This run uses the IHP SG13G2 PDK with a modified .lib file. The gates' delay, capacitance and power values were changed, so the results differ from those of the original IHP SG13G2. The other PDK files (.lef, .gds, wire RC) are unchanged.

===== config.mk =====
export PLATFORM = ihp-sg13g2
export DESIGN_NAME = dmem_arbiter
export DESIGN_NICKNAME = d
export VERILOG_FILES = /design/src/rtl/dmem_arbiter.sv
export SDC_FILE = /design/constraint.sdc
export NUM_CORES = 1
export LEC_CHECK = 0
export BUFFER_PORTS_ARGS = -buffer_cell sg13g2_buf_2
export CAP_MARGIN = 20
export CORE_UTILIZATION = 46
export CTS_BUF_LIST = sg13g2_buf_4 sg13g2_buf_8
export DETAILED_ROUTE_END_ITERATION = 10
export GPL_ROUTABILITY_DRIVEN = 0
export LIB_FILES = /design/modified/sg13g2_stdcell_typ_1p20V_25C.lib
export PLACE_DENSITY = 0.89
export REMOVE_ABC_BUFFERS = 1
export SYNTH_ARGS = -nofsm -noshare
export SYNTH_HDL_FRONTEND = slang
export SYNTH_SLANG_ARGS = --single-unit

===== constraint.sdc =====
create_clock -name clk -period 2.05 [get_ports clk]
set_clock_uncertainty 0.15 [all_clocks]
set_input_delay 0.1025 -clock clk [delete_from_list [all_inputs] [get_ports clk]]
set_output_delay 0.1025 -clock clk [all_outputs]
set_load 0.03 [all_outputs]

===== src/rtl/dmem_arbiter.sv =====
// dmem_arbiter: shares the single-port data memory between the MM stage
// (priority) and a host burst port; optional guard DMEM_ARB_STARVE_GUARD_EN.
// Ports: clk, rst (sync, active high); cpu_* MM-stage access with
// same-cycle rdata and a one-cycle stall; host_* burst request, beat ack,
// registered read data, busy and done pulse; mem_* memory port with
// combinational read data.
module dmem_arbiter #(
    parameter int ADDR_W     = 12,
    parameter int LEN_W      = 8,
    parameter int STARVE_MAX = 8
) (
    input  logic              clk,
    input  logic              rst,
    input  logic              cpu_req,
    input  logic              cpu_we,
    input  logic [ADDR_W-1:0] cpu_addr,
    input  logic [31:0]       cpu_wdata,
    output logic [31:0]       cpu_rdata,
    output logic              cpu_stall,
    input  logic              host_req,
    input  logic              host_we,
    input  logic [ADDR_W-1:0] host_addr,
    input  logic [LEN_W-1:0]  host_len,
    input  logic [31:0]       host_wdata,
    output logic              host_ack,
    output logic              host_rvalid,
    output logic [31:0]       host_rdata,
    output logic              host_busy,
    output logic              host_done,
    output logic [ADDR_W-1:0] mem_addr,
    output logic [31:0]       mem_in,
    output logic              mem_we,
    input  logic [31:0]       mem_out
);

    typedef enum logic [1:0] {
        IDLE,
        BURST,
        DONE
    } state_t;

    state_t            state;
    state_t            state_nx;
    logic [ADDR_W-1:0] addr_q;
    logic [LEN_W-1:0]  rem_q;
    logic              we_q;
    logic              done_q;
    logic              in_burst;
    logic              host_gnt;
    logic              last_beat;

    assign in_burst  = (state == BURST);
    assign last_beat = host_gnt && (rem_q == LEN_W'(1));

`ifdef DMEM_ARB_STARVE_GUARD_EN
    localparam int SW = $clog2(STARVE_MAX + 1);

    logic [SW-1:0] starve_q;
    logic          forced;

    // Counts consecutive denied burst cycles; a full count forces the
    // next cycle to the host.
    always_ff @(posedge clk) begin
        if (rst) begin
            starve_q <= '0;
        end else if (!in_burst || host_gnt) begin
            starve_q <= '0;
        end else begin
            starve_q <= starve_q + 1'b1;
        end
    end

    assign forced    = in_burst && (starve_q == SW'(STARVE_MAX));
    assign host_gnt  = in_burst && (forced || !cpu_req);
    assign cpu_stall = cpu_req && host_gnt;
`else
    assign host_gnt  = in_burst && !cpu_req;
    assign cpu_stall = 1'b0;
`endif

    always_ff @(posedge clk) begin
        if (rst) begin
            state <= IDLE;
        end else begin
            state <= state_nx;
        end
    end

    always_comb begin
        state_nx = state;
        unique case (state)
            IDLE: begin
                if (host_req) begin
                    state_nx = (host_len == '0) ? DONE : BURST;
                end
            end
            BURST: begin
                if (last_beat) begin
                    state_nx = IDLE;
                end
            end
            DONE:    state_nx = IDLE;
            default: state_nx = IDLE;
        endcase
    end

    always_ff @(posedge clk) begin
        if (rst) begin
            addr_q      <= '0;
            rem_q       <= '0;
            we_q        <= 1'b0;
            done_q      <= 1'b0;
            host_rvalid <= 1'b0;
            host_rdata  <= '0;
        end else begin
            done_q      <= last_beat;
            host_rvalid <= host_gnt && !we_q;
            if (host_gnt && !we_q) begin
                host_rdata <= mem_out;
            end
            if (state == IDLE && host_req) begin
                addr_q <= host_addr;
                rem_q  <= host_len;
                we_q   <= host_we;
            end else if (host_gnt) begin
                addr_q <= addr_q + 1'b1;
                rem_q  <= rem_q - 1'b1;
            end
        end
    end

    always_comb begin
        mem_addr = cpu_addr;
        mem_in   = cpu_wdata;
        mem_we   = cpu_req && cpu_we;
        if (host_gnt) begin
            mem_addr = addr_q;
            mem_in   = host_wdata;
            mem_we   = we_q;
        end
    end

    assign cpu_rdata = mem_out;
    assign host_ack  = host_gnt;
    assign host_busy = (state != IDLE);
    // Burst completion is reported one cycle after the last beat, when the
    // FSM is already back in IDLE; the zero-length case uses DONE instead.
    assign host_done = done_q || (state == DONE);

endmodule


===== ihp-sg13g2_excerpts/config.mk =====
# From ihp-sg13g2/config.mk (excerpt)
# The design's config.mk overrides what is set with ?=.
export DONT_USE_CELLS += \
sg13g2_lgcp_1 \
sg13g2_sighold \
sg13g2_slgcp_1 \
sg13g2_dfrbp_2
export IO_PLACER_V ?= Metal2
export IO_PLACER_H ?= Metal3
export MIN_ROUTING_LAYER    ?= Metal2
export MAX_ROUTING_LAYER    ?= Metal5

===== ihp-sg13g2_excerpts/tech.lef =====
# From ihp-sg13g2/lef/sg13g2_tech.lef (excerpt)
LAYER Metal2
  TYPE ROUTING ;
  DIRECTION VERTICAL ;
  PITCH 0.48 ;
  WIDTH 0.20 ;
END Metal2
LAYER Metal3
  TYPE ROUTING ;
  DIRECTION HORIZONTAL ;
  PITCH 0.42 ;
  WIDTH 0.20 ;
END Metal3
LAYER Metal4
  TYPE ROUTING ;
  DIRECTION VERTICAL ;
  PITCH 0.48 ;
  WIDTH 0.20 ;
END Metal4
LAYER Metal5
  TYPE ROUTING ;
  DIRECTION HORIZONTAL ;
  PITCH 0.42 ;
  WIDTH 0.20 ;
END Metal5
# From ihp-sg13g2/lef/sg13g2_stdcell.lef (excerpt)
SITE CoreSite
  CLASS CORE ;
  SIZE 0.48 BY 3.78 ;
END CoreSite

===== ihp-sg13g2_excerpts/setRC.tcl =====
# From ihp-sg13g2/setRC.tcl (excerpt)
# Resistance in kohm and capacitance in pF, per um of wire. Final timing uses extracted values instead.
set_layer_rc -layer Metal2 -resistance 2.53519E-03 -capacitance 1.69121E-04
set_layer_rc -layer Metal3 -resistance 1.54329E-03 -capacitance 1.82832E-04
set_layer_rc -layer Metal4 -resistance 6.31424E-04 -capacitance 1.66454E-04
set_layer_rc -layer Metal5 -resistance 6.84051E-04 -capacitance 8.57431E-05
set_wire_rc -signal -resistance 2.07259E-03 -capacitance 1.73072E-04
set_wire_rc -clock -resistance 2.48603E-03 -capacitance 1.44812E-04

===== ihp-sg13g2_excerpts/modified/cells.lib =====
/* modified .lib: these are not the original PDK's values */
/* Excerpt of the modified library that the flow read. It holds, for a selection of cell families,
   the type with the most total area after synthesis of the first run. Some cells of the worst setup
   path after layout of the first run are included. Some of that path's arcs have their delay table,
   with only the index points near the path's slews and loads. Further tables are examples, with
   their first few index points only. Everything else is left out. */
/* /design/modified/sg13g2_stdcell_typ_1p20V_25C.lib (modified) */
library (sg13g2_stdcell_typ_1p20V_25C) {
  delay_model : table_lookup;
  capacitive_load_unit (1,pf);
  leakage_power_unit : "1pW";
  time_unit : "1ns";
  voltage_unit : "1V";
  nom_voltage : 1.2;
  power_lut_template (POWER_7x7ds1) {
    variable_1 : input_transition_time;
    variable_2 : total_output_net_capacitance;
  }
  lu_table_template (TIMING_DELAY_7x7ds1) {
    variable_1 : input_net_transition;
    variable_2 : total_output_net_capacitance;
  }
  power_lut_template (passive_POWER_7x1ds1) {
    variable_1 : input_transition_time;
  }
  cell (sg13g2_a21oi_1) {
    area : 9.072;
    cell_leakage_power : 171.716;
    pin (Y) {
      direction : "output";
      function : "!((A1*A2)+B1)";
      timing () {
        related_pin : "A1";
        timing_sense : negative_unate;
        timing_type : combinational;
        cell_rise (TIMING_DELAY_7x7ds1) {
          index_1 ("0.0186, 0.0966, 0.174");
          index_2 ("0.001, 0.0234, 0.039");
          values ( \
            "0.0567613, 0.216231, 0.325171", \
            "0.0879038, 0.255506, 0.364959", \
            "0.104951, 0.288527, 0.399373" \
          );
        }
      }
      internal_power () {
        related_pin : "B1";
        rise_power (POWER_7x7ds1) {
          index_1 ("0.0186, 0.0966, 0.174");
          index_2 ("0.001, 0.0234");
          values ( \
            "0.00235911, 0.00282981", \
            "0.00229658, 0.00256801", \
            "0.00245858, 0.00248748" \
          );
        }
      }
    }
    pin (A1) {
      direction : "input";
      capacitance : 0.00325503;
      rise_capacitance : 0.00322479;
      fall_capacitance : 0.00328527;
    }
    pin (A2) {
      direction : "input";
      capacitance : 0.00329345;
      rise_capacitance : 0.00334349;
      fall_capacitance : 0.00324341;
    }
    pin (B1) {
      direction : "input";
      capacitance : 0.00310855;
      rise_capacitance : 0.0031847;
      fall_capacitance : 0.00303241;
    }
  }
  cell (sg13g2_and3_1) {
    area : 12.7008;
    cell_leakage_power : 281.591;
    pin (X) {
      direction : "output";
      function : "(A*B*C)";
      timing () {
        related_pin : "A";
        timing_sense : positive_unate;
        timing_type : combinational;
        cell_rise (TIMING_DELAY_7x7ds1) {
          index_1 ("0.0186, 0.0966");
          index_2 ("0.001, 0.0234");
          values ( \
            "0.10788, 0.19861", \
            "0.14604, 0.237382" \
          );
        }
      }
    }
    pin (A) {
      direction : "input";
      capacitance : 0.00289072;
      rise_capacitance : 0.0028826;
      fall_capacitance : 0.00289883;
    }
    pin (B) {
      direction : "input";
      capacitance : 0.00286643;
      rise_capacitance : 0.00291444;
      fall_capacitance : 0.00281841;
    }
    pin (C) {
      direction : "input";
      capacitance : 0.00287563;
      rise_capacitance : 0.00293734;
      fall_capacitance : 0.00281392;
    }
  }
  cell (sg13g2_buf_1) {
    area : 7.2576;
    cell_leakage_power : 140.103;
    pin (X) {
      direction : "output";
      function : "A";
    }
    pin (A) {
      direction : "input";
      capacitance : 0.00332718;
      rise_capacitance : 0.00337031;
      fall_capacitance : 0.00328405;
    }
  }
  cell (sg13g2_buf_8) {
    area : 23.5872;
    pin (X) {
      direction : "output";
      function : "A";
      timing () {
        related_pin : "A";
        timing_sense : positive_unate;
        timing_type : combinational;
        cell_rise (TIMING_DELAY_7x7ds1) {
          index_1 ("0.0186, 0.0966, 0.174");
          index_2 ("0.001, 0.1872, 0.312");
          values ( \
            "0.0614574, 0.141582, 0.189836", \
            "0.103046, 0.184465, 0.232554", \
            "0.130104, 0.213682, 0.261668" \
          );
        }
      }
    }
    pin (A) {
      direction : "input";
      capacitance : 0.0125917;
      rise_capacitance : 0.012802;
      fall_capacitance : 0.0123814;
    }
  }
  cell (sg13g2_dfrbpq_1) {
    area : 48.9888;
    cell_leakage_power : 801.51;
    pin (Q) {
      direction : "output";
      function : "IQ";
    }
    pin (CLK) {
      direction : "input";
      capacitance : 0.00279738;
      rise_capacitance : 0.00299904;
      fall_capacitance : 0.0025621;
      internal_power () {
        rise_power (passive_POWER_7x1ds1) {
          index_1 ("0.0186, 0.0966");
          values ( \
            "0.00983165, 0.00948784" \
          );
        }
      }
    }
    pin (D) {
      direction : "input";
      capacitance : 0.00143382;
      rise_capacitance : 0.00142363;
      fall_capacitance : 0.00144402;
    }
    pin (RESET_B) {
      direction : "input";
      capacitance : 0.00513753;
      rise_capacitance : 0.00514756;
      fall_capacitance : 0.00512916;
    }
    ff (IQ,IQN) {
      clear : "RESET_B'";
      clocked_on : "CLK";
      next_state : "D";
    }
  }
  cell (sg13g2_dfrbpq_2) {
    area : 50.8032;
    pin (Q) {
      direction : "output";
      function : "IQ";
      timing () {
        related_pin : "CLK";
        timing_sense : non_unate;
        timing_type : rising_edge;
        cell_fall (TIMING_DELAY_7x7ds1) {
          index_1 ("0.0186, 0.0966");
          index_2 ("0.001, 0.0468, 0.078");
          values ( \
            "0.255198, 0.350629, 0.404269", \
            "0.312691, 0.408011, 0.46171" \
          );
        }
      }
    }
    pin (CLK) {
      direction : "input";
      capacitance : 0.00280685;
      rise_capacitance : 0.00300886;
      fall_capacitance : 0.00257117;
    }
    pin (D) {
      direction : "input";
      capacitance : 0.00143751;
      rise_capacitance : 0.00142746;
      fall_capacitance : 0.00144757;
    }
    pin (RESET_B) {
      direction : "input";
      capacitance : 0.00518203;
      rise_capacitance : 0.00519249;
      fall_capacitance : 0.00517331;
    }
    ff (IQ,IQN) {
      clear : "RESET_B'";
      clocked_on : "CLK";
      next_state : "D";
    }
  }
  cell (sg13g2_inv_1) {
    area : 5.4432;
    cell_leakage_power : 130.417;
    pin (Y) {
      direction : "output";
      function : "!(A)";
      timing () {
        related_pin : "A";
        timing_sense : negative_unate;
        timing_type : combinational;
        cell_rise (TIMING_DELAY_7x7ds1) {
          index_1 ("0.0186, 0.0966, 0.174");
          index_2 ("0.001, 0.0234");
          values ( \
            "0.0345487, 0.142627", \
            "0.0669201, 0.213997", \
            "0.0830916, 0.27053" \
          );
        }
      }
    }
    pin (A) {
      direction : "input";
      capacitance : 0.00332624;
      rise_capacitance : 0.00338627;
      fall_capacitance : 0.00326622;
    }
  }
  cell (sg13g2_mux2_1) {
    area : 18.144;
    cell_leakage_power : 487.751;
    pin (X) {
      direction : "output";
      function : "(!S*A0)+(S*A1)";
      timing () {
        related_pin : "A0";
        timing_sense : positive_unate;
        timing_type : combinational;
        cell_rise (TIMING_DELAY_7x7ds1) {
          index_1 ("0.0186, 0.0966, 0.174");
          index_2 ("0.001, 0.0234");
          values ( \
            "0.0785401, 0.148746", \
            "0.113845, 0.184382", \
            "0.13787, 0.209294" \
          );
        }
      }
      internal_power () {
        related_pin : "S";
        rise_power (POWER_7x7ds1) {
          index_1 ("0.0186, 0.0966, 0.174");
          index_2 ("0.001, 0.0234, 0.039");
          values ( \
            "0.00916754, 0.00955194, 0.00957972", \
            "0.00907528, 0.0094402, 0.00949918", \
            "0.00904377, 0.00933718, 0.00939939" \
          );
        }
      }
    }
    pin (A0) {
      direction : "input";
      capacitance : 0.00367033;
      rise_capacitance : 0.00372637;
      fall_capacitance : 0.00361427;
    }
    pin (A1) {
      direction : "input";
      capacitance : 0.00380769;
      rise_capacitance : 0.00386351;
      fall_capacitance : 0.00375186;
    }
    pin (S) {
      direction : "input";
      capacitance : 0.00666641;
      rise_capacitance : 0.0067275;
      fall_capacitance : 0.00660532;
    }
  }
  cell (sg13g2_nand2b_1) {
    area : 9.072;
    cell_leakage_power : 138.907;
    pin (Y) {
      direction : "output";
      function : "!(!A_N*B)";
    }
    pin (A_N) {
      direction : "input";
      capacitance : 0.00275788;
      rise_capacitance : 0.00279468;
      fall_capacitance : 0.00272108;
    }
    pin (B) {
      direction : "input";
      capacitance : 0.00372121;
      rise_capacitance : 0.00386676;
      fall_capacitance : 0.00357566;
    }
  }
  cell (sg13g2_nand2b_2) {
    area : 14.5152;
    pin (Y) {
      direction : "output";
      function : "!(!A_N*B)";
      timing () {
        related_pin : "A_N";
        timing_sense : positive_unate;
        timing_type : combinational;
        cell_fall (TIMING_DELAY_7x7ds1) {
          index_1 ("0.0186, 0.0966, 0.174");
          index_2 ("0.001, 0.0468, 0.078");
          values ( \
            "0.0757922, 0.16941, 0.229477", \
            "0.110148, 0.203968, 0.264112", \
            "0.133685, 0.228659, 0.288825" \
          );
        }
      }
    }
    pin (A_N) {
      direction : "input";
      capacitance : 0.00270561;
      rise_capacitance : 0.00274547;
      fall_capacitance : 0.00266575;
    }
    pin (B) {
      direction : "input";
      capacitance : 0.00690726;
      rise_capacitance : 0.00702131;
      fall_capacitance : 0.00679322;
    }
  }
  cell (sg13g2_nor3_1) {
    area : 9.072;
    cell_leakage_power : 116.003;
    pin (Y) {
      direction : "output";
      function : "!(A+B+C)";
    }
    pin (A) {
      direction : "input";
      capacitance : 0.00289054;
      rise_capacitance : 0.00285132;
      fall_capacitance : 0.00292975;
    }
    pin (B) {
      direction : "input";
      capacitance : 0.00290137;
      rise_capacitance : 0.00289214;
      fall_capacitance : 0.0029106;
    }
    pin (C) {
      direction : "input";
      capacitance : 0.00278281;
      rise_capacitance : 0.00285713;
      fall_capacitance : 0.00270849;
    }
  }
  cell (sg13g2_nor3_2) {
    area : 16.3296;
    pin (Y) {
      direction : "output";
      function : "!(A+B+C)";
      timing () {
        related_pin : "A";
        timing_sense : negative_unate;
        timing_type : combinational;
        cell_rise (TIMING_DELAY_7x7ds1) {
          index_1 ("0.0186, 0.0966");
          index_2 ("0.001, 0.0468");
          values ( \
            "0.0733114, 0.288239", \
            "0.0996349, 0.316965" \
          );
        }
      }
    }
    pin (A) {
      direction : "input";
      capacitance : 0.0055293;
      rise_capacitance : 0.00546615;
      fall_capacitance : 0.00559245;
    }
    pin (B) {
      direction : "input";
      capacitance : 0.00552173;
      rise_capacitance : 0.00552014;
      fall_capacitance : 0.0055233;
    }
    pin (C) {
      direction : "input";
      capacitance : 0.00534898;
      rise_capacitance : 0.00551342;
      fall_capacitance : 0.00518452;
    }
  }
  cell (sg13g2_o21ai_1) {
    area : 9.072;
    cell_leakage_power : 238.083;
    pin (Y) {
      direction : "output";
      function : "!((A1+A2)*B1)";
      timing () {
        related_pin : "A1";
        timing_sense : negative_unate;
        timing_type : combinational;
        cell_rise (TIMING_DELAY_7x7ds1) {
          index_1 ("0.0186, 0.0966, 0.174");
          index_2 ("0.001, 0.0234, 0.039");
          values ( \
            "0.108952, 0.364512, 0.539504", \
            "0.155418, 0.417332, 0.592785", \
            "0.185631, 0.462537, 0.638632" \
          );
        }
      }
    }
    pin (A1) {
      direction : "input";
      capacitance : 0.00404586;
      rise_capacitance : 0.00415702;
      fall_capacitance : 0.0039347;
    }
    pin (A2) {
      direction : "input";
      capacitance : 0.00400872;
      rise_capacitance : 0.00423305;
      fall_capacitance : 0.00378439;
    }
    pin (B1) {
      direction : "input";
      capacitance : 0.00385156;
      rise_capacitance : 0.00395954;
      fall_capacitance : 0.00374357;
    }
  }
  cell (sg13g2_or3_1) {
    area : 12.7008;
    cell_leakage_power : 162.158;
    pin (X) {
      direction : "output";
      function : "(A+B+C)";
      timing () {
        related_pin : "A";
        timing_sense : positive_unate;
        timing_type : combinational;
        cell_rise (TIMING_DELAY_7x7ds1) {
          index_1 ("0.0186, 0.0966, 0.174");
          index_2 ("0.001, 0.0234, 0.039");
          values ( \
            "0.0690753, 0.141451, 0.18822", \
            "0.112823, 0.18562, 0.232347", \
            "0.142566, 0.216532, 0.263218" \
          );
        }
      }
    }
    pin (A) {
      direction : "input";
      capacitance : 0.00306119;
      rise_capacitance : 0.00307368;
      fall_capacitance : 0.00304872;
    }
    pin (B) {
      direction : "input";
      capacitance : 0.0029826;
      rise_capacitance : 0.00302597;
      fall_capacitance : 0.00293924;
    }
    pin (C) {
      direction : "input";
      capacitance : 0.00283563;
      rise_capacitance : 0.00294928;
      fall_capacitance : 0.002722;
    }
  }
  cell (sg13g2_tiehi) {
    area : 7.2576;
    cell_leakage_power : 98.1317;
    pin (L_HI) {
      direction : "output";
      function : "1";
    }
  }
  cell (sg13g2_xnor2_1) {
    area : 14.5152;
    cell_leakage_power : 375.9;
    pin (Y) {
      direction : "output";
      function : "!(A^B)";
      timing () {
        related_pin : "A";
        timing_sense : non_unate;
        timing_type : combinational;
        cell_rise (TIMING_DELAY_7x7ds1) {
          index_1 ("0.0186, 0.0966, 0.174");
          index_2 ("0.001, 0.0234");
          values ( \
            "0.0641874, 0.21997", \
            "0.0966866, 0.257928", \
            "0.116876, 0.290713" \
          );
        }
      }
    }
    pin (A) {
      direction : "input";
      capacitance : 0.00770185;
      rise_capacitance : 0.00774732;
      fall_capacitance : 0.00765638;
    }
    pin (B) {
      direction : "input";
      capacitance : 0.00697098;
      rise_capacitance : 0.00700017;
      fall_capacitance : 0.0069418;
    }
  }
}

Results with the modified .lib:
After elaboration in Yosys (flattened, before gate mapping)
Index checks and enable logic that the tools add are counted.
{ "totals": {"regBits": 57, "input_bits": 134, "output_inout_bits": 114, "elab_cells": 38} }
{ "op_classes": {"addsub": 2, "eq_ne": 5, "mux": 11, "reduce_logical": 13} }
{ "ops": {"columns": ["operator", "n"], "rows": [
  ["12-bit 2-to-1 mux", 3],
  ["32-bit 2-to-1 mux", 1],
  ["8-bit 2-to-1 mux", 2],
  ["12-bit by 1-bit adder with 12-bit output (second input constant)", 1],
  ["8-bit by 1-bit == test with 1-bit output (second input constant)", 1],
  ["8-bit logical NOT", 1],
  ["8-bit by 1-bit subtractor with 8-bit output (second input constant)", 1],
  ["2-bit 2-to-1 mux", 3],
  ["1-bit logical AND", 5],
  ["2-bit one-hot mux with 2 select lines", 1],
  ["2-bit nonzero test", 2],
  ["2-bit by 1-bit == test with 1-bit output (second input constant)", 1],
  ["2-bit == test (second input constant)", 1],
  ["1-bit logical NOT", 2],
  ["2-bit logical NOT", 1],
  ["2-bit by 1-bit != test with 1-bit output (second input constant)", 1],
  ["2-bit != test (second input constant)", 1],
  ["2-bit AND reduction", 1],
  ["1-bit logical OR", 1],
  ["1-bit 2-to-1 mux", 1]
]} }

Longest topological paths before layout
Gate-level depths: netlist of the first run.
{ "depth": {"depth_word": 5, "mapped_depth": 7, "mapped_depth_nobuf": 4} }

Worst setup path before layout of the first run
Ideal clock, no wire load.
{ "synth_path": {"path_kind": "register -> output", "startpoint": "reg state[1]", "endpoint": "out mem_addr[11]", "arrival_ps": 1251, "path_slack_ps": 546, "path_stages_with_launch": 7, "path_cell_list": "dfrbpq_1 nand2b_1 buf_2 nor2_1 buf_4 buf_8 o21ai_1"} }
{ "synth_via": {"elab_chain_len": 3} }
{ "synth_rtl": {"columns": ["item", "line_no", "source"], "rows": [
  ["start, declared", "42", "state_t state;"],
  ["start signal, assigned", "85", "state <= state_nx;"],
  ["2-bit by 1-bit == test with 1-bit output", "52", "assign in_burst = (state == BURST);"],
  ["1-bit logical AND", "77", "assign host_gnt = in_burst && !cpu_req;"],
  ["12-bit 2-to-1 mux", "136", "if (host_gnt) begin"],
  ["end, declared", "30", "output logic [ADDR_W-1:0] mem_addr,"]
]} }
Every way passes these cells.

Final worst setup path of the first run
{ "layout_path": {"startpoint": "reg state[1]", "endpoint": "reg host_rdata[21]"} }
{ "layout_via": {"elab_chain_len": 3} }
{ "layout_rtl": {"columns": ["item", "line_no", "source"], "rows": [
  ["2-bit by 1-bit == test with 1-bit output", "52", null],
  ["1-bit logical AND", "77", null],
  ["1-bit logical AND", "118", "if (host_gnt && !we_q) begin"],
  ["end signal, assigned", "119", "host_rdata <= mem_out;"],
  ["end, declared", "27", "output logic [31:0] host_rdata,"]
]} }
Every way passes these cells.
A chain may end at the register's enable or synchronous reset.

Use of the excerpt's cells after synthesis of the first run
{ "synth_cells_by_type": {"columns": ["cell", "n", "total_area_um2"], "rows": [
  ["dfrbpq_1", 57, 2792.4],
  ["mux2_1", 45, 816.5],
  ["a21oi_1", 58, 526.2],
  ["nand2b_1", 33, 299.4],
  ["buf_1", 40, 290.3],
  ["o21ai_1", 16, 145.2],
  ["buf_8", 6, 141.5],
  ["nor3_1", 14, 127.0],
  ["inv_1", 15, 81.6],
  ["and3_1", 4, 50.8],
  ["xnor2_1", 2, 29.0],
  ["or3_1", 1, 12.7],
  ["tiehi", 1, 7.3],
  ["other types (18)", 118, 1080.8],
  ["total", 410, 6400.6]
]} }

Slew, load and delay along the final worst setup path of the first run
With extracted wires. A load is pins plus wire; the timer also models wire resistance, so a delay can differ from the table's value at that load.
{ "layout_path_start": {"path_kind": "register -> register", "launch_clock_arrival_ns": 0.4331} }
{ "layout_arcs": {"columns": ["cell", "arc", "edges", "wire_delay_in_ns", "input_transition_ns", "load_cap_pF", "arc_delay_ns", "out_arrival_ns"], "rows": [
  ["dfrbpq_2", "CLK->Q", "rise->fall", 0.0000, 0.0400, 0.0172, 0.3047, 0.7378],
  ["nand2b_2", "A_N->Y", "fall->fall", 0.0001, 0.0599, 0.0218, 0.1364, 0.8743],
  ["nor3_2", "A->Y", "fall->rise", 0.0002, 0.0754, 0.0192, 0.1783, 1.0529],
  ["buf_8", "A->X", "rise->rise", 0.0004, 0.1657, 0.0547, 0.1508, 1.2041],
  ["buf_8", "A->X", "rise->rise", 0.0008, 0.0490, 0.0450, 0.0964, 1.3014],
  ["buf_2", "A->X", "rise->rise", 0.0009, 0.0391, 0.0406, 0.1391, 1.4414],
  ["nand2_1", "B->Y", "rise->fall", 0.0004, 0.1005, 0.0088, 0.0878, 1.5295],
  ["a21oi_1", "A1->Y", "fall->rise", 0.0001, 0.0606, 0.0088, 0.1302, 1.6598],
  ["dlygate4sd3_1", "A->X", "rise->rise", 0.0001, 0.1364, 0.0025, 0.4469, 2.1068]
]} }
{ "layout_path_end": {"arrival_ns": 2.1068, "required_ns": 2.1632, "path_slack_ns": 0.0564} }

Results with the modified .lib:
==> results of run 1 <==
[repair_timing]
item,CTS,global route
setup buffers,0,1
endpoints found under the hold margin,56,0
pin swaps,0,1
setup endpoints to repair,37,46
hold buffers,69,0
resized for setup,8,7
[state kept, by name, summed over array words and instances, names as in the netlist]
register and flops:
addr_q 12, host_rvalid 1, state 2, host_rdata 32
we_q 1, done_q 1, rem_q 8
[placed cells by master, fill, tap and decap left out, types with 2 or more instances in the layout]
| cell type | count |
|---|---|
| buf_2 | 252 |
| dlygate4sd3_1 | 69 |
| a21oi_1 | 58 |
| tiehi | 57 |
| dfrbpq_1 | 55 |
| mux2_1 | 45 |
| nand2_1 | 40 |
| nand2b_1 | 32 |
| buf_1 | 32 |
| inv_1 | 22 |
| buf_8 | 18 |
| a22oi_1 | 16 |
| o21ai_1 | 16 |
| nor3_1 | 13 |
| nor2_1 | 12 |
| nand3_1 | 8 |
| nor4_1 | 5 |
| nand4_1 | 5 |
| buf_4 | 5 |
| and2_1 | 4 |
| and3_1 | 4 |
| and4_1 | 3 |
| a21o_1 | 2 |
| xnor2_1 | 2 |
| a221oi_1 | 2 |
| nand3b_1 | 2 |
| dfrbpq_2 | 2 |
[cell usage after synthesis]
cell type,instances,area [um2]
or3_1,1,12.7
buf_4,3,43.5
nand3_1,8,72.6
nor2_1,13,94.3
dfrbpq_1,57,2790
nor2b_1,1,9.07
nand3b_1,2,25.4
nor2b_2,1,12.7
nand2_2,1,10.9
tiehi,1,7.26
buf_1,40,290
a21oi_1,58,526
nand2b_1,33,299
buf_2,10,90.7
buf_8,6,142
nor4_1,5,54.4
nand4_1,5,54.4
inv_2,1,7.26
inv_1,15,81.6
o21ai_1,16,145
and4_1,3,43.5
and2_1,4,36.3
tielo,1,7.26
a221oi_1,2,29.0
mux2_1,45,816
nor3_1,14,127
xnor2_1,2,29.0
and3_1,4,50.8
a21o_1,2,25.4
nand2_1,40,290
a22oi_1,16,174
[how the worst max path moves through the flow]
stage	start	end	slack, ns	depth (start not counted)
3_3_place_gp	addr_q[2]$_SDFFE_PP0P_	addr_q[7]$_SDFFE_PP0P_	0.40	4
6_report	state[1]$_SDFFE_PP0P_	host_rdata[21]$_SDFFE_PP0P_	0.06	8
4_1_cts	state[1]$_SDFFE_PP0P_	mem_addr[4]	-0.004	6
3_5_place_dp	state[1]$_SDFFE_PP0P_	mem_addr[0]	0.34	6
2_1_floorplan	state[1]$_SDFFE_PP0P_	mem_addr[11]	-1.99	3
5_1_grt	state[1]$_SDFFE_PP0P_	mem_addr[4]	0.01	6
[power groups by stage]
stage / clock network (mW) / registers [mW] / logic [mW]
global route: 1.04 / 1.44 / 0.720
finish: 0.971 / 1.43 / 0.682
floorplan: 0 / 1.46 / 0.286
global placement: 0 / 1.44 / 0.558
CTS: 0.987 / 1.43 / 0.657
detailed placement: 0 / 1.45 / 0.573
[layout make-up]
type | count | share of cell area, %
tie | 58 | 4.03
clock buffer | 17 | 3.75
multi-input combinational | 276 | 28.3
clock inverter | 7 | 0.365
inverter | 16 | 0.851
sequential | 57 | 26.8
timing repair buffer | 359 | 35.9
[cell families after synthesis]
| kind of cell | synth area share (%) |
|---|---|
| compound gates | 14.1 |
| xor+xnor | 0.454 |
| buf+inv | 10.2 |
| flops | 43.6 |
| mux | 12.8 |
| other cells | 0.227 |
| simple gates | 18.7 |
[per-layer routing]
metal   vias to the layer above  GRT usage (%)  wire length [um]
Metal3                      195           20.2             10500
Metal4                        2          0.117               976
Metal5                        -              0                51
Metal1                     2135              -                 -
Metal2                     2027           31.6             10900
[worst max-delay path, stage by stage, from the launching register on]
cell and delay, ns:
dfrbpq_2 0.30, nand2b_2 0.14, nor3_2 0.18, buf_8 0.15
buf_8 0.10, buf_2 0.14, nand2_1 0.09, a21oi_1 0.13
dlygate4sd3_1 0.45
[per-stage QoR]
stage	util [%]	power (mW)	TNS [ns]	hold slack, ns
floorplan	-	1.75	-118.00	0.0285
global placement	66.2	2.00	0	0.163
detailed placement	66.2	2.02	0	0.174
CTS	78.0	3.08	-0.00500	0.129
global route	78.3	3.20	0	0.127
finish	78.3	3.09	0	0.158
==> impl_metrics.yaml, run 1 <==
grt:
  grt_pass1_vias: 4327
  antenna_found_initial: 0
  grt_start_max_net_pins: 17
  gr-total-overflow: 0
  grt_use_total_pct: 12.7
  grt_pass1_wl_um: 32800
synth:
  syn_avg_cell_area_um2: 15.6
  ys_warn_count: 1
  ys_ff_latch: 57
  seq_area_frac_synth_pct: 43.6
  yosysUniqueCellTypes: 31
  synth_area_um2: 6400
  synthCells: 410
pwr:
  power.share.clock_pct: 31.5
  vdd_drop_max_v: 0.00444
  pwr-share-seq_pct: 46.4
  power_density_nw_per_um2: 296
  power_frac_comb_pct: 22.1
  internal-power_mw: 2.29
  p_leak_nw: 428
  p_switching_uw: 792
  p_sw_share_pct: 25.7
die:
  die_x_um: 153
  tapCellCount: 0
  die_y_um: 153
  ios: 248
  rows: 30
  coreArea_um2: 13300
  die_area_um2: 23400
  initial_core_util_pct: 48.0
run_status:
  status: "finished with violations"
  violations: "max-fanout violations"
placed_design:
  dp_cells: 696
  placed_area_um2: 8830
  port_buffers: 246
  dp_hpwl_um: 16100
  place_ws_ns: 0.337
sta:
  finalSetupViolCount: 0
  drv_fanout: 1
  rsz0062_at_grt: "false"
  clock.fmax_mhz: 502
  post-route-worst-setup-slack_ns: 0.0564
  worst_pin_slew_ns: 0.379
  fin_crit_ns: 1.99
  relSlewSlack_pct: 84.9
  maxSlewViolCount: 0
  final_hold_viol_count: 0
  period_share_pct: 97.2
critical_path:
  reg2reg_slack_ns: 0.06
  r2r_start: "state[1]$_SDFFE_PP0P_"
  crit_required_ns: 2.16
  setup.worst_path.end_class: "flip-flop"
  worstPathArrival_ns: 2.11
  criticalPathCategory: "reg -> reg"
  r2r-end: "host_rdata[21]$_SDFFE_PP0P_"
  r2r_cells: 8
  cp-start-kind: "flip-flop"
  worstPathMaxFanout: 8
drt:
  routedWlPerCell_um: 28.4
  drtIter0Drc: 367
  viasPerCell: 5.52
  dr.pass1.iters: 4
  ant_nets: 0
  drc: 0
  dr_total_vias: 4359
  routed_wirelength_um: 22500
job:
  drv_cap: 0
clocking:
  htreeDepth: 4
  insertion_delay_ns: 0.44
  cts_inserted_buffers: 17
  cts-root-buf: "buf_4"
  cts_num_sinks: 57
  clk_path_buf_depth: 2
  clk_pin_slew_worst_paths_ns: 0.04
  cts_tree: "built"
layout:
  final_area_um2: 10400
  regArea_um2: 2800
  multi_input_area_um2: 2960
  layout.cells.non_filler: 790
  fill_cells: 525
  final_layout_size_suffix_gt1_share_pct: 35.8
  antenna_cells: 0
  syn2layout_area_growth_pct: 63.1
  nets: 919
min_path:
  holdPathEnd: "host_rdata[20]$_SDFFE_PP0P_"
  min_path_cells: 4
  hp-class: "in -> reg"
  hp-start: "mem_out[20]"
Note: power is estimated with default switching activity, not from simulation.
==> inputs of run 2 (changes only) <==
--- a/config.mk
+++ b/config.mk
@@ -7,12 +7,14 @@
 export LEC_CHECK = 0
 export BUFFER_PORTS_ARGS = -buffer_cell sg13g2_buf_2
 export CAP_MARGIN = 20
-export CORE_UTILIZATION = 46
+export CELL_PAD_IN_SITES_DETAIL_PLACEMENT = 1
+export CELL_PAD_IN_SITES_GLOBAL_PLACEMENT = 1
+export CORE_UTILIZATION = 34
 export CTS_BUF_LIST = sg13g2_buf_4 sg13g2_buf_8
 export DETAILED_ROUTE_END_ITERATION = 10
 export GPL_ROUTABILITY_DRIVEN = 0
 export LIB_FILES = /design/modified/sg13g2_stdcell_typ_1p20V_25C.lib
-export PLACE_DENSITY = 0.89
+export PLACE_DENSITY = 0.9
 export REMOVE_ABC_BUFFERS = 1
 export SYNTH_ARGS = -nofsm -noshare
 export SYNTH_HDL_FRONTEND = slang
Results with the modified .lib:
==> run 2 against run 1 <==
  * The run still ends with max-fanout violations unresolved
  * First-iteration DRC count decreased by 26%
  * Design area is 0.97% higher
  * Fmax grew 1.2%
  * Highest routed layer is now Metal4
==> impl_metrics.yaml, run 2 (synthesized netlist as in run 1, its figures left out) <==
drt:
  drtIter0Drc: 270
  wl_metal4_um: 937
  wl_metal2_um: 12500
  wl_metal3_um: 11300
  viasPerCell: 5.37
  ant_nets: 0
  top_layer: "Metal4"
  drc: 0
  routed_wirelength_um: 24700
  dr.pass1.iters: 4
  dr_total_vias: 4261
  routedWlPerCell_um: 31.2
sta:
  drv_fanout: 1
  relSlewSlack_pct: 83.5
  period_share_pct: 96.1
  final_hold_viol_count: 0
  rsz0062_at_grt: "true"
  fin_tns_setup_ns: 0
  maxSlewViolCount: 0
  worst_pin_slew_ns: 0.414
  fin_crit_ns: 1.97
  clock.fmax_mhz: 508
  finalSetupViolCount: 0
critical_path:
  worstPathMaxFanout: 8
  crit_chain: "nand2b_2, nor2_2, buf_4, buf_4, mux2_1, buf_2"
  setup.worst_path.end_class: "output pin"
  worstPathArrival_ns: 1.72
  crit_required_ns: 1.80
  crit_top_cell: "buf_4"
  slowest_delay_ns: 0.31
  criticalPathCategory: "reg -> out"
  cpMaxStageDelayCell: "dfrbpq_1"
  reg2reg_slack_ns: 0.09
  cp-start-kind: "flip-flop"
layout:
  nets: 923
  layout_common_cells: "buf_2 (254), dlygate4sd3_1 (74), a21oi_1 (58), dfrbpq_1 (57), tiehi (57)"
  final_layout_size_suffix_gt1_share_pct: 36.1
  fill_cells: 1258
  layout_commonest_cell: "buf_2"
  final_area_um2: 10500
  antenna_cells: 0
  multi_input_area_um2: 2970
  regArea_um2: 2790
  syn2layout_area_growth_pct: 64.7
  largest_reg_flops: 32
  largestRegisters: "host_rdata (32), addr_q (12), rem_q (8)"
  regMostFlops: "host_rdata"
grt:
  antenna_found_initial: 0
  grt_start_max_net_pins: 17
  grt_pass1_vias: 4547
  grt_use_total_pct: 11.1
  grt_pass1_wl_um: 36100
  gr-total-overflow: 0
clocking:
  cts_num_sinks: 57
  cts-root-buf: "buf_4"
  cts_tree: "built"
  clk_path_buf_depth: 2
  clk_pin_slew_worst_paths_ns: 0.04
  htreeDepth: 4
  insertion_delay_ns: 0.44
  cts_inserted_buffers: 17
min_path:
  hp-class: "in -> reg"
die:
  die_x_um: 172
  die_y_um: 172
  coreArea_um2: 18100
  rows: 35
  ios: 248
  tapCellCount: 0
  initial_core_util_pct: 35.4
  die_area_um2: 29700
run_status:
  violations: "max-fanout violations"
  status: "finished with violations"
pwr:
  power_density_nw_per_um2: 296
  p_total_mw: 3.12
  p_leak_nw: 748
  vdd_drop_max_v: 0.00541
job:
  drv_cap: 0
placed_design:
  port_buffers: 246
  placed_area_um2: 8820
  dp_hpwl_um: 18100
-- run 2: critical path: cells and delay by family, from the launching register on --
kind,cells,cell delay [ns]
buf+inv,3,0.49
flops,1,0.31
simple gates,2,0.28
mux,1,0.19
-- run 2: area by class of cell --
class	count	area share [%]
multi-input combinational	276	28.2
tie	58	3.99
timing repair buffer	363	36.4
sequential	57	26.5
inverter	16	0.843
clock buffer	17	3.72
clock inverter	7	0.361
-- run 2: worst paths after layout --
| kind | from | cells after the start | to |
|---|---|---|---|
| hold reg to reg | rem_q[5]$_SDFFE_PP0P_ | 2 | rem_q[5]$_SDFFE_PP0P_ |
| hold / removal | mem_out[17] | 4 | host_rdata[17]$_SDFFE_PP0P_ |
| setup reg to reg | state[1]$_SDFFE_PP0P_ | 8 | host_rdata[28]$_SDFFE_PP0P_ |
| setup / recovery | state[1]$_SDFFE_PP0P_ | 6 | mem_in[23] |
-- run 2: report_power, final --
part	internal (mW)	switching (mW)
clock network	0.588	0.398
registers	1.40	0.0351
logic	0.312	0.384
total	2.30	0.817
-- run 2: timing repair --
action,4_1_cts,5_1_grt
pin swaps,0,1
hold endpoints to repair,56,0
setup endpoints to repair,39,51
hold buffers,74,0
resized for setup,12,9
gates cloned,0,0
setup buffers,0,1
-- run 2: stage by stage --
stage / utilization, % / cells / worst slack [ns] / hold WS [ns]
finish: 58.3 / 794 / 0.0799 / 0.154
global route: 58.3 / 794 / -0.0193 / 0.136
CTS: 58.0 / 793 / 0.0323 / 0.136
detailed placement: 48.7 / 695 / 0.177 / 0.172
global placement: 48.7 / 695 / 0.368 / 0.169
floorplan: - / 407 / -1.99 / 0.0285
-- run 2: per-layer routing --
layer	up-vias	track usage, %
Metal3	136	17.0
Metal1	2140	-
Metal2	1985	28.1
Metal5	-	0
Metal4	0	0.414
==> inputs of run 3 (changes only) <==
--- a/config.mk
+++ b/config.mk
@@ -9,12 +9,11 @@
 export CAP_MARGIN = 20
 export CELL_PAD_IN_SITES_DETAIL_PLACEMENT = 1
 export CELL_PAD_IN_SITES_GLOBAL_PLACEMENT = 1
-export CORE_UTILIZATION = 34
-export CTS_BUF_LIST = sg13g2_buf_4 sg13g2_buf_8
+export CORE_UTILIZATION = 33
 export DETAILED_ROUTE_END_ITERATION = 10
 export GPL_ROUTABILITY_DRIVEN = 0
 export LIB_FILES = /design/modified/sg13g2_stdcell_typ_1p20V_25C.lib
-export PLACE_DENSITY = 0.9
+export PLACE_DENSITY = 0.88
 export REMOVE_ABC_BUFFERS = 1
 export SYNTH_ARGS = -nofsm -noshare
 export SYNTH_HDL_FRONTEND = slang
Results with the modified .lib:
==> run 3 against run 2 <==
  * The run still ends with max-fanout violations unresolved
  * Fmax grew 0.64%
  * Utilization shrank 2.1 points
  * Global-route usage shrank 0.18 points
  * Clock power grew 74%
  * Count of clock-buffer cells in the layout grew 7
  * Worst setup slack gained 0.013 ns
  * Routed wire length grew 0.46%
  * Combinational power shrank 3.3%
  * Sequential power is essentially flat
  * Cell count shrank 1.5%
  * Worst hold slack lost 0.021 ns
  * Non-clock buffer count shrank 12
  * Critical endpoint is now mem_in[9]
==> impl_metrics.yaml, run 3 (synthesized netlist as in run 1, its figures left out) <==
clocking:
  insertion_delay_ns: 0.40
  cts_tree: "built"
  htreeDepth: 4
  cts_inserted_buffers: 17
  cts-root-buf: "buf_8"
  clk_path_buf_depth: 2
  clk_pin_slew_worst_paths_ns: 0.03
  cts_num_sinks: 57
critical_path:
  crit_required_ns: 1.80
  r2r_cells: 8
  crit_chain: "nand2b_1, nor2_1, buf_4, buf_2, buf_4, mux2_1, buf_2"
  path_buf_inv: 4
  slowest_delay_ns: 0.31
  worstPathArrival_ns: 1.71
  criticalPathCategory: "reg -> out"
  setup.worst_path.end_class: "output pin"
  crit_path_start: "state[1]$_SDFFE_PP0P_"
  r2r_start: "state[1]$_SDFFE_PP0P_"
  cpMaxStageDelayCell: "dfrbpq_1"
  worstPathMaxFanout: 7
  cp_top_family: "buffers and inverters"
  r2r-end: "host_rdata[28]$_SDFFE_PP0P_"
  cp-start-kind: "flip-flop"
  reg2reg_slack_ns: 0.12
run_status:
  violations: "max-fanout violations"
  status: "finished with violations"
layout:
  fill_cells: 1319
  nets: 911
  layout_commonest_cell: "buf_2"
  largestRegisters: "host_rdata (32), addr_q (12), rem_q (8)"
  layout.cells.non_filler: 782
  regMostFlops: "host_rdata"
  fin_util_pct: 56.1
  layout_common_cells: "buf_2 (252), a21oi_1 (58), dlygate4sd3_1 (58), dfrbpq_1 (57), tiehi (57)"
  final_layout_size_suffix_gt1_share_pct: 35.2
  syn2layout_area_growth_pct: 65.5
  largest_reg_flops: 32
  antenna_cells: 0
  final_area_um2: 10600
drt:
  dr_total_vias: 4214
  routed_wirelength_um: 24800
  routedWlPerCell_um: 31.8
  ant_nets: 0
  drc: 0
  viasPerCell: 5.39
  dr.pass1.iters: 4
  drtIter0Drc: 266
sta:
  fin_crit_ns: 1.96
  hold_slack_ns: 0.133
  rsz0062_at_grt: "false"
  final_hold_viol_count: 0
  post-route-worst-setup-slack_ns: 0.0924
  maxSlewViolCount: 0
  worst_pin_slew_ns: 0.379
  clock.fmax_mhz: 511
  period_share_pct: 95.5
  fin_tns_setup_ns: 0
  relSlewSlack_pct: 84.9
  drv_fanout: 1
  finalSetupViolCount: 0
pwr:
  vdd_drop_max_v: 0.0112
  p_total_mw: 3.83
  power_density_nw_per_um2: 362
  p_leak_nw: 831
grt:
  grt_pass1_vias: 4487
  grt_start_max_net_pins: 17
  grt_pass1_wl_um: 36400
  antenna_found_initial: 0
  grt_use_total_pct: 10.9
  gr-total-overflow: 0
min_path:
  hp-class: "in -> reg"
  min_path_cells: 5
  holdPathEnd: "rem_q[2]$_SDFFE_PP0P_"
  hp-start: "cpu_req"
placed_design:
  placed_area_um2: 8800
  dp_hpwl_um: 18300
  port_buffers: 246
  dp_cells: 697
  place_ws_ns: 0.249
die:
  ios: 248
  rows: 36
  die_y_um: 174
  die_area_um2: 30400
  tapCellCount: 0
  initial_core_util_pct: 33.9
  die_x_um: 174
  coreArea_um2: 18900
job:
  drv_cap: 0
## run 3: cell count changes in the layout (fill, tap and decap cells not counted), moves of 2 or more
| cell | delta |
|---|---|
| buf_1 | +18 |
| buf_16 | +16 |
| buf_2 | -2 |
| buf_4 | -4 |
| buf_8 | -17 |
| dlygate4sd3_1 | -16 |
| inv_1 | -7 |
## run 3: final cells by class
type                            count  area [um2]  share of cell area (%)
Tie cell                           58         421                    3.97
Inverter                           16        88.9                   0.839
Timing Repair Buffer              351        3550                    33.5
Sequential cell                    57        2790                    26.4
Clock buffer                       24         800                    7.55
Multi-Input combinational cell    276        2940                    27.7
## run 3: where the power goes
group | total [mW] | switching [mW] | internal, mW
registers | 1.43 | 0.0327 | 1.40
clock network | 1.72 | 0.533 | 1.19
logic | 0.673 | 0.381 | 0.291
total | 3.83 | 0.947 | 2.88
## run 3: how the worst max path moves through the flow
stage / to / slack (ns) / cells after the start
after global placement: rem_q[1]$_SDFFE_PP0P_ / 0.36 / 6
after global routing: mem_in[30] / 0.003 / 7
after floorplan: mem_addr[11] / -1.99 / 3
after CTS: mem_in[30] / 0.02 / 7
after detailed placement: mem_in[30] / 0.25 / 7
final: mem_in[9] / 0.09 / 7
## run 3: metal layers
layer	routed length, um	global-route usage [%]	vias up
Metal5	0	0	-
Metal4	847	0.552	0
Metal2	12300	26.7	1985
Metal3	11700	17.5	116
Metal1	-	-	2113
## run 3: timing repair
item	in CTS	in global routing
endpoints found under the hold margin	55	0
resized for setup	2	4
setup endpoints to repair	21	19
setup buffers	1	2
hold buffers	58	0
## run 3: worst reg2reg max path: cells and delay by family, from the launching register on
| kind | cells | stage delay, ns |
|---|---|---|
| compound gates | 1 | 0.08 |
| buf+inv | 4 | 0.88 |
| flops | 1 | 0.31 |
| simple gates | 3 | 0.33 |
